[src/rtl/hash_validator_pipe_if.sv]
// Beat bus between the hash cores and the validator.
//   master: drives valid_i/newblock_i/difficulty/hash, receives results.
//   slave : the validator; receives the beat, drives valid_o/newblock_o/
//           success/any_success/hit_count.
interface hash_validator_pipe_if #(
  parameter int LANES = 1
);
  logic                   valid_i;
  logic                   newblock_i;
  logic [31:0]            difficulty;
  logic [LANES*256-1:0]   hash;
  logic                   valid_o;
  logic                   newblock_o;
  logic [LANES-1:0]       success;
  logic                   any_success;
  logic [31:0]            hit_count;

  modport master (
    output valid_i, newblock_i, difficulty, hash,
    input  valid_o, newblock_o, success, any_success, hit_count
  );
  modport slave (
    input  valid_i, newblock_i, difficulty, hash,
    output valid_o, newblock_o, success, any_success, hit_count
  );
endinterface

[src/rtl/hash_validator_pipe.sv]
// Multi-lane pipelined hash <= target validator.
//   clk : rising-edge clock
//   rst : synchronous active-high reset
//   bus : hash_validator_pipe_if.slave (beat in, per-lane success / hit count out)
// Latency valid_i -> valid_o is 1 + 256/CHUNK_W cycles; hit_count one cycle later.

// Per-lane compare pipeline: byte-reverse the digest into its numeric value,
// then compare one CHUNK_W slice per stage, MSB slice first.
module hvp_lane #(
  parameter int CHUNK_W = 64,
  parameter int STAGES  = 4
) (
  input  logic                     clk,
  input  logic [255:0]             hash_raw,
  input  logic [STAGES-1:0][255:0] tgt,
  output logic                     le
);
  logic [255:0]                  h_num;
  logic [STAGES-1:0][255:0]      h_pipe;
  logic [STAGES:1]               dec_q, le_q, dprev, lprev;
  logic [STAGES:1][CHUNK_W-1:0]  hs, ts;

  // First digest byte is the numeric LSB.
  always_comb begin
    h_num = '0;
    for (int i = 0; i < 32; i++) h_num[8*i +: 8] = hash_raw[255-8*i -: 8];
  end

  always_comb begin
    dprev = '0;
    lprev = '0;
    hs    = '0;
    ts    = '0;
    for (int s = 1; s <= STAGES; s++) begin
      hs[s] = h_pipe[s-1][256-CHUNK_W*(s-1)-1 -: CHUNK_W];
      ts[s] = tgt[s-1][256-CHUNK_W*(s-1)-1 -: CHUNK_W];
    end
    for (int s = 2; s <= STAGES; s++) begin
      dprev[s] = dec_q[s-1];
      lprev[s] = le_q[s-1];
    end
  end

  // Once a higher slice differs, the verdict is frozen and carried along.
  always_ff @(posedge clk) begin
    h_pipe[0] <= h_num;
    for (int s = 1; s < STAGES; s++) h_pipe[s] <= h_pipe[s-1];
    for (int s = 1; s <= STAGES; s++) begin
      dec_q[s] <= dprev[s] | (hs[s] != ts[s]);
      le_q[s]  <= dprev[s] ? lprev[s] : (hs[s] < ts[s]);
    end
  end

  // Never decided means every slice matched: hash == target passes.
  assign le = dec_q[STAGES] ? le_q[STAGES] : 1'b1;
endmodule

module hash_validator_pipe #(
  parameter int LANES   = 1,
  parameter int CHUNK_W = 64
) (
  input  logic                  clk,
  input  logic                  rst,
  hash_validator_pipe_if.slave  bus
);
  localparam int STAGES = 256 / CHUNK_W;
  localparam int POP_W  = $clog2(LANES + 1);

  logic [7:0]               exp_b;
  logic [23:0]              mant;
  logic [255:0]             tgt_new, tgt_eff, tgt_q;
  logic                     tgt_valid, nb_beat;
  logic [STAGES-1:0][255:0] tgt_pipe;
  logic [STAGES:0]          vld_pipe, nb_pipe, tv_pipe;
  logic [LANES-1:0]         le_fin, succ;
  logic [POP_W-1:0]         pop;
  logic [32:0]              hit_sum;
  logic [31:0]              hit_q;

  assign exp_b = bus.difficulty[31:24];
  assign mant  = bus.difficulty[23:0];

  // Compact nBits expansion; the mantissa is unsigned. Shifts of 256 or
  // more (exp >= 35) fall off the top and leave target 0.
  always_comb begin
    tgt_new = '0;
    if (exp_b >= 8'd3) tgt_new = {232'd0, mant} << {exp_b - 8'd3, 3'b000};
    else               tgt_new = {232'd0, mant} >> {8'd3 - exp_b, 3'b000};
  end

  // A new-block beat is compared against its own freshly expanded target.
  assign nb_beat = bus.valid_i & bus.newblock_i;
  assign tgt_eff = nb_beat ? tgt_new : tgt_q;

  always_ff @(posedge clk) begin
    if (rst) begin
      tgt_q     <= '0;
      tgt_valid <= 1'b0;
      vld_pipe  <= '0;
      nb_pipe   <= '0;
      tv_pipe   <= '0;
    end else begin
      if (nb_beat) begin
        tgt_q     <= tgt_new;
        tgt_valid <= 1'b1;
      end
      vld_pipe <= {vld_pipe[STAGES-1:0], bus.valid_i};
      nb_pipe  <= {nb_pipe[STAGES-1:0], nb_beat};
      tv_pipe  <= {tv_pipe[STAGES-1:0], tgt_valid | nb_beat};
    end
  end

  // Target travels with its beat so each stage sees the matching slice.
  always_ff @(posedge clk) begin
    tgt_pipe[0] <= tgt_eff;
    for (int s = 1; s < STAGES; s++) tgt_pipe[s] <= tgt_pipe[s-1];
  end

  for (genvar k = 0; k < LANES; k++) begin : g_lane
    hvp_lane #(.CHUNK_W(CHUNK_W), .STAGES(STAGES)) u_lane (
      .clk      (clk),
      .hash_raw (bus.hash[256*k +: 256]),
      .tgt      (tgt_pipe),
      .le       (le_fin[k])
    );
  end

  assign succ            = le_fin & {LANES{vld_pipe[STAGES] & tv_pipe[STAGES]}};
  assign bus.valid_o     = vld_pipe[STAGES];
  assign bus.newblock_o  = vld_pipe[STAGES] & nb_pipe[STAGES];
  assign bus.success     = succ;
  assign bus.any_success = |succ;
  assign bus.hit_count   = hit_q;

  always_comb begin
    pop = '0;
    for (int k = 0; k < LANES; k++) pop = pop + POP_W'(succ[k]);
  end

  assign hit_sum = {1'b0, hit_q} + 33'(pop);

  always_ff @(posedge clk) begin
    if (rst)                  hit_q <= '0;
    else if (bus.newblock_o)  hit_q <= 32'(pop);
    else if (bus.valid_o)     hit_q <= hit_sum[32] ? 32'hFFFF_FFFF : hit_sum[31:0];
  end
endmodule

[src/flat_wrapper.sv]
// flat-port wrapper written by rule: the top's interface ports become plain ports
module hash_validator_pipe_flat 
#(
  parameter int LANES   = 1,
  parameter int CHUNK_W = 64
)
  (clk, rst, bus_valid_i, bus_newblock_i, bus_difficulty, bus_hash, bus_valid_o, bus_newblock_o, bus_success, bus_any_success, bus_hit_count);
  hash_validator_pipe_if #(.LANES(LANES)) bus_i ();
  input  logic clk;
  input  logic rst;
  input wire logic [$bits(bus_i.valid_i)-1:0] bus_valid_i;
  input wire logic [$bits(bus_i.newblock_i)-1:0] bus_newblock_i;
  input wire logic [$bits(bus_i.difficulty)-1:0] bus_difficulty;
  input wire logic [$bits(bus_i.hash)-1:0] bus_hash;
  output wire logic [$bits(bus_i.valid_o)-1:0] bus_valid_o;
  output wire logic [$bits(bus_i.newblock_o)-1:0] bus_newblock_o;
  output wire logic [$bits(bus_i.success)-1:0] bus_success;
  output wire logic [$bits(bus_i.any_success)-1:0] bus_any_success;
  output wire logic [$bits(bus_i.hit_count)-1:0] bus_hit_count;
  assign bus_i.valid_i = bus_valid_i;
  assign bus_i.newblock_i = bus_newblock_i;
  assign bus_i.difficulty = bus_difficulty;
  assign bus_i.hash = bus_hash;
  assign bus_valid_o = bus_i.valid_o;
  assign bus_newblock_o = bus_i.newblock_o;
  assign bus_success = bus_i.success;
  assign bus_any_success = bus_i.any_success;
  assign bus_hit_count = bus_i.hit_count;
  hash_validator_pipe #(.LANES(LANES), .CHUNK_W(CHUNK_W)) u_core (.clk(clk), .rst(rst), .bus(bus_i));
endmodule
[config.mk]
export PLATFORM = ihp-sg13g2
export DESIGN_NAME = hash_validator_pipe_flat
export DESIGN_NICKNAME = d
export VERILOG_FILES = /design/src/rtl/hash_validator_pipe_if.sv /design/src/rtl/hash_validator_pipe.sv /design/src/flat_wrapper.sv
export SDC_FILE = /design/constraint.sdc
export NUM_CORES = 2
export LEC_CHECK = 0
export BUFFER_PORTS_ARGS = -buffer_cell sg13g2_buf_2
export CORE_AREA = 22 22 391 578
export CTS_CLUSTER_SIZE = 8
export DETAILED_ROUTE_END_ITERATION = 6
export DIE_AREA = 0 0 413 600
export PLACE_DENSITY = 0.71
export SLEW_MARGIN = 30
export SYNTH_ARGS = -nofsm -noshare
export SYNTH_HDL_FRONTEND = slang
export SYNTH_SLANG_ARGS = --single-unit
[constraint.sdc]
create_clock -name clk -period 1.8 [get_ports clk]
set_input_delay 0.18 -clock clk [delete_from_list [all_inputs] [get_ports clk]]
set_output_delay 0.18 -clock clk [all_outputs]
set_load 0.02 [all_outputs]
[ihp-sg13g2_excerpts/config.mk]
# Some lines of ihp-sg13g2/config.mk
# The design's config.mk overrides what is set with ?=.
export DONT_USE_CELLS += \
sg13g2_lgcp_1 \
sg13g2_sighold \
sg13g2_slgcp_1 \
sg13g2_dfrbp_2
export IO_PLACER_V ?= Metal2
export IO_PLACER_H ?= Metal3
export MIN_ROUTING_LAYER    ?= Metal2
export MAX_ROUTING_LAYER    ?= Metal5
[ihp-sg13g2_excerpts/tech.lef]
# Some lines of ihp-sg13g2/lef/sg13g2_tech.lef
LAYER Metal1
  TYPE ROUTING ;
  DIRECTION HORIZONTAL ;
  PITCH 0.42 ;
  WIDTH 0.16 ;
END Metal1
LAYER Metal2
  TYPE ROUTING ;
  DIRECTION VERTICAL ;
  PITCH 0.48 ;
  WIDTH 0.20 ;
END Metal2
LAYER Metal3
  TYPE ROUTING ;
  DIRECTION HORIZONTAL ;
  PITCH 0.42 ;
  WIDTH 0.20 ;
END Metal3
LAYER Metal4
  TYPE ROUTING ;
  DIRECTION VERTICAL ;
  PITCH 0.48 ;
  WIDTH 0.20 ;
END Metal4
LAYER Metal5
  TYPE ROUTING ;
  DIRECTION HORIZONTAL ;
  PITCH 0.42 ;
  WIDTH 0.20 ;
END Metal5
# Some lines of ihp-sg13g2/lef/sg13g2_stdcell.lef
SITE CoreSite
  CLASS CORE ;
  SIZE 0.48 BY 3.78 ;
END CoreSite
[ihp-sg13g2_excerpts/setRC.tcl]
# Some lines of ihp-sg13g2/setRC.tcl
# Resistance in kohm and capacitance in pF, per um of wire. Final timing uses extracted values instead.
set_layer_rc -layer Metal2 -resistance 2.53519E-03 -capacitance 1.69121E-04
set_layer_rc -layer Metal3 -resistance 1.54329E-03 -capacitance 1.82832E-04
set_layer_rc -layer Metal4 -resistance 6.31424E-04 -capacitance 1.66454E-04
set_layer_rc -layer Metal5 -resistance 6.84051E-04 -capacitance 8.57431E-05
set_wire_rc -signal -resistance 2.07259E-03 -capacitance 1.73072E-04
set_wire_rc -clock -resistance 2.48603E-03 -capacitance 1.44812E-04
[ihp-sg13g2_excerpts/cells.lib]
/* An excerpt, not the whole library; the values are those that the flow read. Cells: for some kinds
   of gate, the type with the most instances after synthesis. Some cells of the worst setup path
   after synthesis are included. Some of that path's arcs have their delay table, with only the
   index points near the path's slews and loads. Where several tables fit an arc's edges, the
   slowest sets its delay; tables that set no delay on this path are left out. Other cells,
   attributes and tables are omitted. */
/* ihp-sg13g2/lib/sg13g2_stdcell_typ_1p20V_25C.lib */
library (sg13g2_stdcell_typ_1p20V_25C) {
  delay_model : table_lookup;
  capacitive_load_unit (1,pf);
  leakage_power_unit : "1pW";
  time_unit : "1ns";
  voltage_unit : "1V";
  nom_temperature : 25;
  nom_voltage : 1.2;
  operating_conditions (sg13g2_stdcell_typ_1p20V_25C) {
    process : 1;
    temperature : 25;
    voltage : 1.2;
  }
  lu_table_template (TIMING_DELAY_7x7ds1) {
    variable_1 : input_net_transition;
    variable_2 : total_output_net_capacitance;
  }
  cell (sg13g2_a221oi_1) {
    area : 14.5152;
    pin (Y) {
      direction : "output";
      function : "!((A1*A2)+(B1*B2)+C1)";
      timing () {
        related_pin : "A1";
        timing_sense : negative_unate;
        timing_type : combinational;
        when : "(A2 * B1 * !B2 * !C1)";
        cell_rise (TIMING_DELAY_7x7ds1) {
          index_1 ("0.0186, 0.0966, 0.174");
          index_2 ("0.001, 0.0234, 0.039");
          values ( \
            "0.10679, 0.30735, 0.444921", \
            "0.135137, 0.3378, 0.475713", \
            "0.154811, 0.360753, 0.498959" \
          );
        }
      }
    }
    pin (A1) {
      direction : "input";
      capacitance : 0.00296655;
    }
    pin (A2) {
      direction : "input";
      capacitance : 0.00300247;
    }
    pin (B1) {
      direction : "input";
      capacitance : 0.00292453;
    }
    pin (B2) {
      direction : "input";
      capacitance : 0.00302059;
    }
    pin (C1) {
      direction : "input";
      capacitance : 0.0028559;
    }
  }
  cell (sg13g2_buf_4) {
    area : 14.5152;
    pin (X) {
      direction : "output";
      function : "A";
      timing () {
        related_pin : "A";
        timing_sense : positive_unate;
        timing_type : combinational;
        cell_fall (TIMING_DELAY_7x7ds1) {
          index_1 ("0.0186, 0.0966");
          index_2 ("0.001, 0.0936");
          values ( \
            "0.0624446, 0.126646", \
            "0.0998451, 0.165055" \
          );
        }
      }
    }
    pin (A) {
      direction : "input";
      capacitance : 0.00370215;
    }
  }
  cell (sg13g2_dfrbpq_1) {
    area : 48.9888;
    cell_leakage_power : 510.516;
    pin (Q) {
      direction : "output";
      function : "IQ";
      timing () {
        related_pin : "CLK";
        timing_sense : non_unate;
        timing_type : rising_edge;
        cell_rise (TIMING_DELAY_7x7ds1) {
          index_1 ("0.0186, 0.0966");
          index_2 ("0.0234, 0.039, 0.0648");
          values ( \
            "0.221556, 0.264872, 0.336742", \
            "0.259702, 0.303134, 0.374646" \
          );
        }
      }
    }
    pin (CLK) {
      direction : "input";
      capacitance : 0.00276968;
    }
    pin (D) {
      direction : "input";
      capacitance : 0.00141962;
    }
    pin (RESET_B) {
      direction : "input";
      capacitance : 0.00508666;
    }
    ff (IQ,IQN) {
      clear : "RESET_B'";
      clocked_on : "CLK";
      next_state : "D";
    }
  }
  cell (sg13g2_nand2_1) {
    area : 7.2576;
    cell_leakage_power : 81.2456;
    pin (Y) {
      direction : "output";
      function : "!(A*B)";
    }
    pin (A) {
      direction : "input";
      capacitance : 0.00288593;
    }
    pin (B) {
      direction : "input";
      capacitance : 0.00297812;
    }
  }
  cell (sg13g2_nand4_1) {
    area : 10.8864;
    pin (Y) {
      direction : "output";
      function : "!(A*B*C*D)";
      timing () {
        related_pin : "D";
        timing_sense : negative_unate;
        timing_type : combinational;
        cell_fall (TIMING_DELAY_7x7ds1) {
          index_1 ("0.0966, 0.174");
          index_2 ("0.001, 0.0234, 0.039");
          values ( \
            "0.108794, 0.289985, 0.412895", \
            "0.1265, 0.313436, 0.436884" \
          );
        }
      }
    }
    pin (A) {
      direction : "input";
      capacitance : 0.00287103;
    }
    pin (B) {
      direction : "input";
      capacitance : 0.00301034;
    }
    pin (C) {
      direction : "input";
      capacitance : 0.00302907;
    }
    pin (D) {
      direction : "input";
      capacitance : 0.00299934;
    }
  }
  cell (sg13g2_nor2b_1) {
    area : 9.072;
    cell_leakage_power : 130.258;
    pin (Y) {
      direction : "output";
      function : "!(A+!B_N)";
    }
    pin (A) {
      direction : "input";
      capacitance : 0.00292348;
    }
    pin (B_N) {
      direction : "input";
      capacitance : 0.00226593;
    }
  }
  cell (sg13g2_o21ai_1) {
    area : 9.072;
    cell_leakage_power : 126.64;
    pin (Y) {
      direction : "output";
      function : "!((A1+A2)*B1)";
    }
    pin (A1) {
      direction : "input";
      capacitance : 0.00337155;
    }
    pin (A2) {
      direction : "input";
      capacitance : 0.0033406;
    }
    pin (B1) {
      direction : "input";
      capacitance : 0.00320963;
    }
  }
  cell (sg13g2_or2_1) {
    area : 9.072;
    pin (X) {
      direction : "output";
      function : "(A+B)";
      timing () {
        related_pin : "A";
        timing_sense : positive_unate;
        timing_type : combinational;
        cell_fall (TIMING_DELAY_7x7ds1) {
          index_1 ("0.0186, 0.0966");
          index_2 ("0.001, 0.0234");
          values ( \
            "0.0927283, 0.157376", \
            "0.122088, 0.187558" \
          );
        }
      }
    }
    pin (A) {
      direction : "input";
      capacitance : 0.00246875;
    }
    pin (B) {
      direction : "input";
      capacitance : 0.00229712;
    }
  }
}
---- Use of the excerpt's cells after synthesis ----
instances and area
  library cell                   count  total area (µm²)
  dfrbpq_1                       1592   77990.2
  nor2b_1                        400    3628.8
  nand2_1                        368    2670.8
  o21ai_1                        361    3275.0
  nand4_1                        45     489.9
  a221oi_1                       42     609.6
  buf_4                          30     435.5
  or2_1                          12     108.9
  types not in the excerpt (29)  1249   12202.2
  all cells                      4099   101410.8

---- Cell delays on the worst setup path before layout ----
Ideal clock, no wire load.
start of the path
  path kind ............................... reg-to-reg
  launch clock arrival .................... 0.0000 ns
arcs
  library cell  timing arc  edge in and out  input transition (ns)  output load (pF)  cell delay (ns)  output arrival (ns)
  dfrbpq_1      CLK to Q    rise to rise     0.0000                 0.0286            0.2268           0.2268
  nand2_1       A to Y      rise to fall     0.1238                 0.0083            0.0968           0.3236
  or2_1         A to X      fall to fall     0.0757                 0.0036            0.1216           0.4452
  buf_4         A to X      fall to fall     0.0301                 0.0172            0.0792           0.5244
  nor4_2        A to Y      fall to rise     0.0285                 0.0113            0.1764           0.7008
  nand4_1       D to Y      rise to fall     0.1604                 0.0036            0.1445           0.8453
  buf_4         A to X      fall to fall     0.0960                 0.0229            0.1150           0.9603
  nor3_2        A to Y      fall to rise     0.0347                 0.0056            0.0958           1.0562
  and4_1        D to X      rise to rise     0.0812                 0.0031            0.1700           1.2261
  nand3_1       B to Y      rise to fall     0.0415                 0.0036            0.0766           1.3027
  buf_4         A to X      fall to fall     0.0650                 0.0273            0.1031           1.4058
  a221oi_1      A1 to Y     fall to rise     0.0369                 0.0014            0.1171           1.5229
at the end point
  data arrival time ....................... 1.5229 ns
  required time ........................... 1.6618 ns
  slack ................................... 0.1389 ns

==> reports/qor.txt <==
Status: finished, violations left
Failing checks: max-fanout violations
WS Path Type: flop to flop
Final min period: 1.696 ns
Sw frac: 14.03%
Final hold violation count: 0
Max clock buf depth: 4
Comb pwr share: 2.5%
CP max stage cell: dfrbpq_1
Crit Path Max Fanout: 5
WL Metal4: 9073 um
Filler cells: 8852
Post-route cell area: 132400 sq um
Power share of the clock group: 37.7%
Tightest hold margin: 0.1237 ns
Residual DRC: 0
Core area: 203400 sq um
CP Cell Sequence: nand2_1 > or2_1 > nor4_2 > nand4_1 > buf_1 > nor2_1 > nand3_1 > xor2_1 > a21oi_1
Sequential share of the synthesized area: 76.91%
Initial core utilization: 49.85%
Metal2 Wirelength: 98830 um
TritonCTS Buffers: 248
Pins over their fanout limit: 1
Synth-to-layout area growth: 30.52%
Critical path arrival: 2.00 ns
Clock-pin slew on the worst setup and hold paths: 0.03 ns
Internal: 69.66 mW
WP buf/inv: 1
Htree depth: 5
Slew Viols, Final: 0
Setup violations, final: 0
Hold Path Class: primary input to flop
Die Span Y: 600 um
Cells after Synth: 4099
DP Wirelength: 131700 um
# Taps: 0
First drt pass iteration count: 5
Power density cells: 612.2 nW/um^2
IR drop worst, VDD: 19.19 mV
Global route overflow: 0
CTS tree: built
# diodes: 0
First-pass GRT wire length: 259000 um
Largest net degree at the start of global routing: 17
DRT iter0 DRCs: 1901
Multi-input gate area: 20680 sq um
GRT Overall Usage: 9.085%
Routed wire length: 174900 um
Vias in the first global route: 34370
Mean area per synthesized cell: 24.74 sq um
Wire length per cell: 26.37 um
Setup crit end kind: flop
Delay-heaviest family, CP: simple AND/OR/NAND/NOR gates
Actual slew at the worst max-slew pin: 0.4098 ns
I/O Pins: 328
Max-Cap Viols: 0
Seq pwr share: 59.8%
Clock insertion delay at the later pin of the skew report: 0.45 ns
Seq cells post-synth: 1592
P_leak: 5464 nW
CTS sink count: 1592
Number of synthesis warnings: 1
Crit share post-route: 94.22%
Crit-path max cell delay: 0.21 ns
Critical path required time: 2.10 ns
WL Metal3: 66990 um
Number of I/O port buffers: 327
Post-DP Area: 116300 sq um
Seq. cell area: 77990 sq um
CTS Root Buffer Type: buf_16
Vias: 33740
Area of the die: 247800 sq um
Final net count: 6922
Routed vias/inst: 5.086
Critical Path Start Type: flop
Die X: 413 um
DRT antenna net count: 0
Sw Pwr: 11.37 mW
Yosys cell types: 37
# rows: 146
Synth Cell Area: 101400 sq um
Layout cell share with drive strength beyond 1: 10.14%
Slew margin rel.: 83.66%
Initial antenna violation count: 5
Highest clock rate: 589.6 MHz
Gp weighted congestion: 0.5496
Clock Skew: 0.02881 ns
==> synth_stat cells (all sizes together) <==
cell / count / area (sq um)
nand4: 45 / 489.9
nand3: 54 / 489.9
and3: 11 / 139.7
a221oi: 42 / 609.6
a22oi: 86 / 933.0
buf: 199 / 1932
nand2: 373 / 2725
nor4: 49 / 566.1
or3: 4 / 50.80
nand3b: 13 / 165.1
nor2b: 402 / 3654
inv: 158 / 860.0
nor2: 101 / 754.8
nand2b: 172 / 1560
or4: 6 / 87.09
mux2: 7 / 127.0
a21o: 35 / 446.3
and2: 35 / 319.3
xor2: 103 / 1495
tiehi: 1 / 7.258
xnor2: 69 / 1002
nor3: 56 / 537.1
dfrbpq: 1592 / 77990
or2: 12 / 108.9
and4: 11 / 159.7
a21oi: 102 / 925.3
o21ai: 361 / 3275
==> per-layer routing <==
layer | global-route usage [%] | part of all wire [%] | vias to the layer above
Metal1 | - | - | 18340
Metal2 | 23.88 | 56 | 14550
Metal3 | 12.78 | 38 | 843
Metal4 | 0.8546 | 5.2 | 9
Metal5 | 0 | 0.022 | -
==> worst register-to-register path, stage delays in order, from the launching register on <==
cell and delay, ns:
dfrbpq_1 0.21, nand2_1 0.10, or2_1 0.14, nor4_2 0.19
nand4_1 0.20, buf_1 0.19, nor2_1 0.17, nand3_1 0.16
xor2_1 0.13, a21oi_1 0.09
==> metrics by stage <==
| step | util [%] | power [mW] | worst slack [ns] | TNS (ns) | cells |
|---|---|---|---|---|---|
| 2_1_floorplan | - | 49.73 | 0.1389 | 0 | 5690 |
| 3_3_place_gp | 57.15 | 50.36 | -0.1168 | -0.2281 | 6105 |
| 3_5_place_dp | 57.15 | 50.39 | -0.1181 | -0.5135 | 6105 |
| 4_1_cts | 65.01 | 81.34 | 0.0002351 | 0 | 6630 |
| 5_1_grt | 65.06 | 82.86 | -0.0008595 | -0.0008595 | 6635 |
| 6_report | 65.06 | 81.03 | 0.1040 | 0 | 6635 |
==> sequential cells by signal (all words and copies together), names as in the netlist <==
register / count
u_core.bus.hit_count: 32
u_core.g_lane.u_lane.dec_q: 4
u_core.g_lane.u_lane.h_pipe: 640
u_core.g_lane.u_lane.le_q: 4
u_core.nb_pipe: 5
u_core.tgt_pipe: 640
u_core.tgt_q: 256
u_core.tgt_valid: 1
u_core.tv_pipe: 5
u_core.vld_pipe: 5
==> layout by cell type (no fill, tap or decap), drive strengths merged, types with 102 or more instances in the layout <==
master       netlist  layout
nand2b           172     172
inv              158     158
tiehi              1    1592
nor2b            402     402
nand2            373     373
a21oi            102     102
dlygate4sd3        0     269
o21ai            361     361
xor2             103     103
dfrbpq          1592    1592
buf              199     875
==> worst paths after layout <==
check                                       from                                  end  slack (ns)  cells past startpoint
max                           u_core.vld_pipe[4]             u_core.bus.hit_count[14]        0.10                      9
min                            bus_difficulty[3]                 u_core.tgt_pipe[131]        0.12                      5
max reg2reg                   u_core.vld_pipe[4]             u_core.bus.hit_count[14]        0.10                      9
min reg2reg  u_core.g_lane[0].u_lane.h_pipe[152]  u_core.g_lane[0].u_lane.h_pipe[408]        0.17                      0
==> final cells by class <==
type	instances	area share, %
Multi-Input combinational cell	2149	15.62
Inverter	158	0.6497
Timing Repair Buffer	889	7.339
Sequential cell	1592	58.92
Clock buffer	255	8.738
Tie cell	1592	8.729
==> power by group through the flow <==
| stage | registers (mW) | clock network, mW | logic [mW] |
|---|---|---|---|
| floorplan | 48.7 | 0 | 1.03 |
| global placement | 48.8 | 0 | 1.54 |
| detailed placement | 48.8 | 0 | 1.56 |
| CTS | 48.5 | 30.9 | 1.94 |
| global route | 48.5 | 32.1 | 2.25 |
| finish | 48.5 | 30.5 | 2.03 |
==> repair_timing <==
| item | in CTS | in global routing |
|---|---|---|
| pin swaps | 2 | 7 |
| hold endpoints to repair | 272 | 0 |
| endpoints found under the setup margin | 1 | 20 |
| hold buffers | 269 | 0 |
| resized for setup | 1 | 8 |
| setup buffers | 1 | 5 |
| gates cloned | 0 | 0 |
==> logic make-up (layout without fill, tap and decap cells) <==
kind of cell | Yosys count | in the layout | synth area share, %
xor gates and xnor gates | 172 | 172 | 2.462
other | 1 | 1592 | 0.007157
buffers and inverters | 357 | 1302 | 2.754
AOI/OAI and AO/OA | 626 | 626 | 6.103
muxes | 7 | 7 | 0.1252
and+or+nand+nor | 1344 | 1344 | 11.64
DFF | 1592 | 1592 | 76.91
Note: power is estimated with default switching activity, not from simulation.
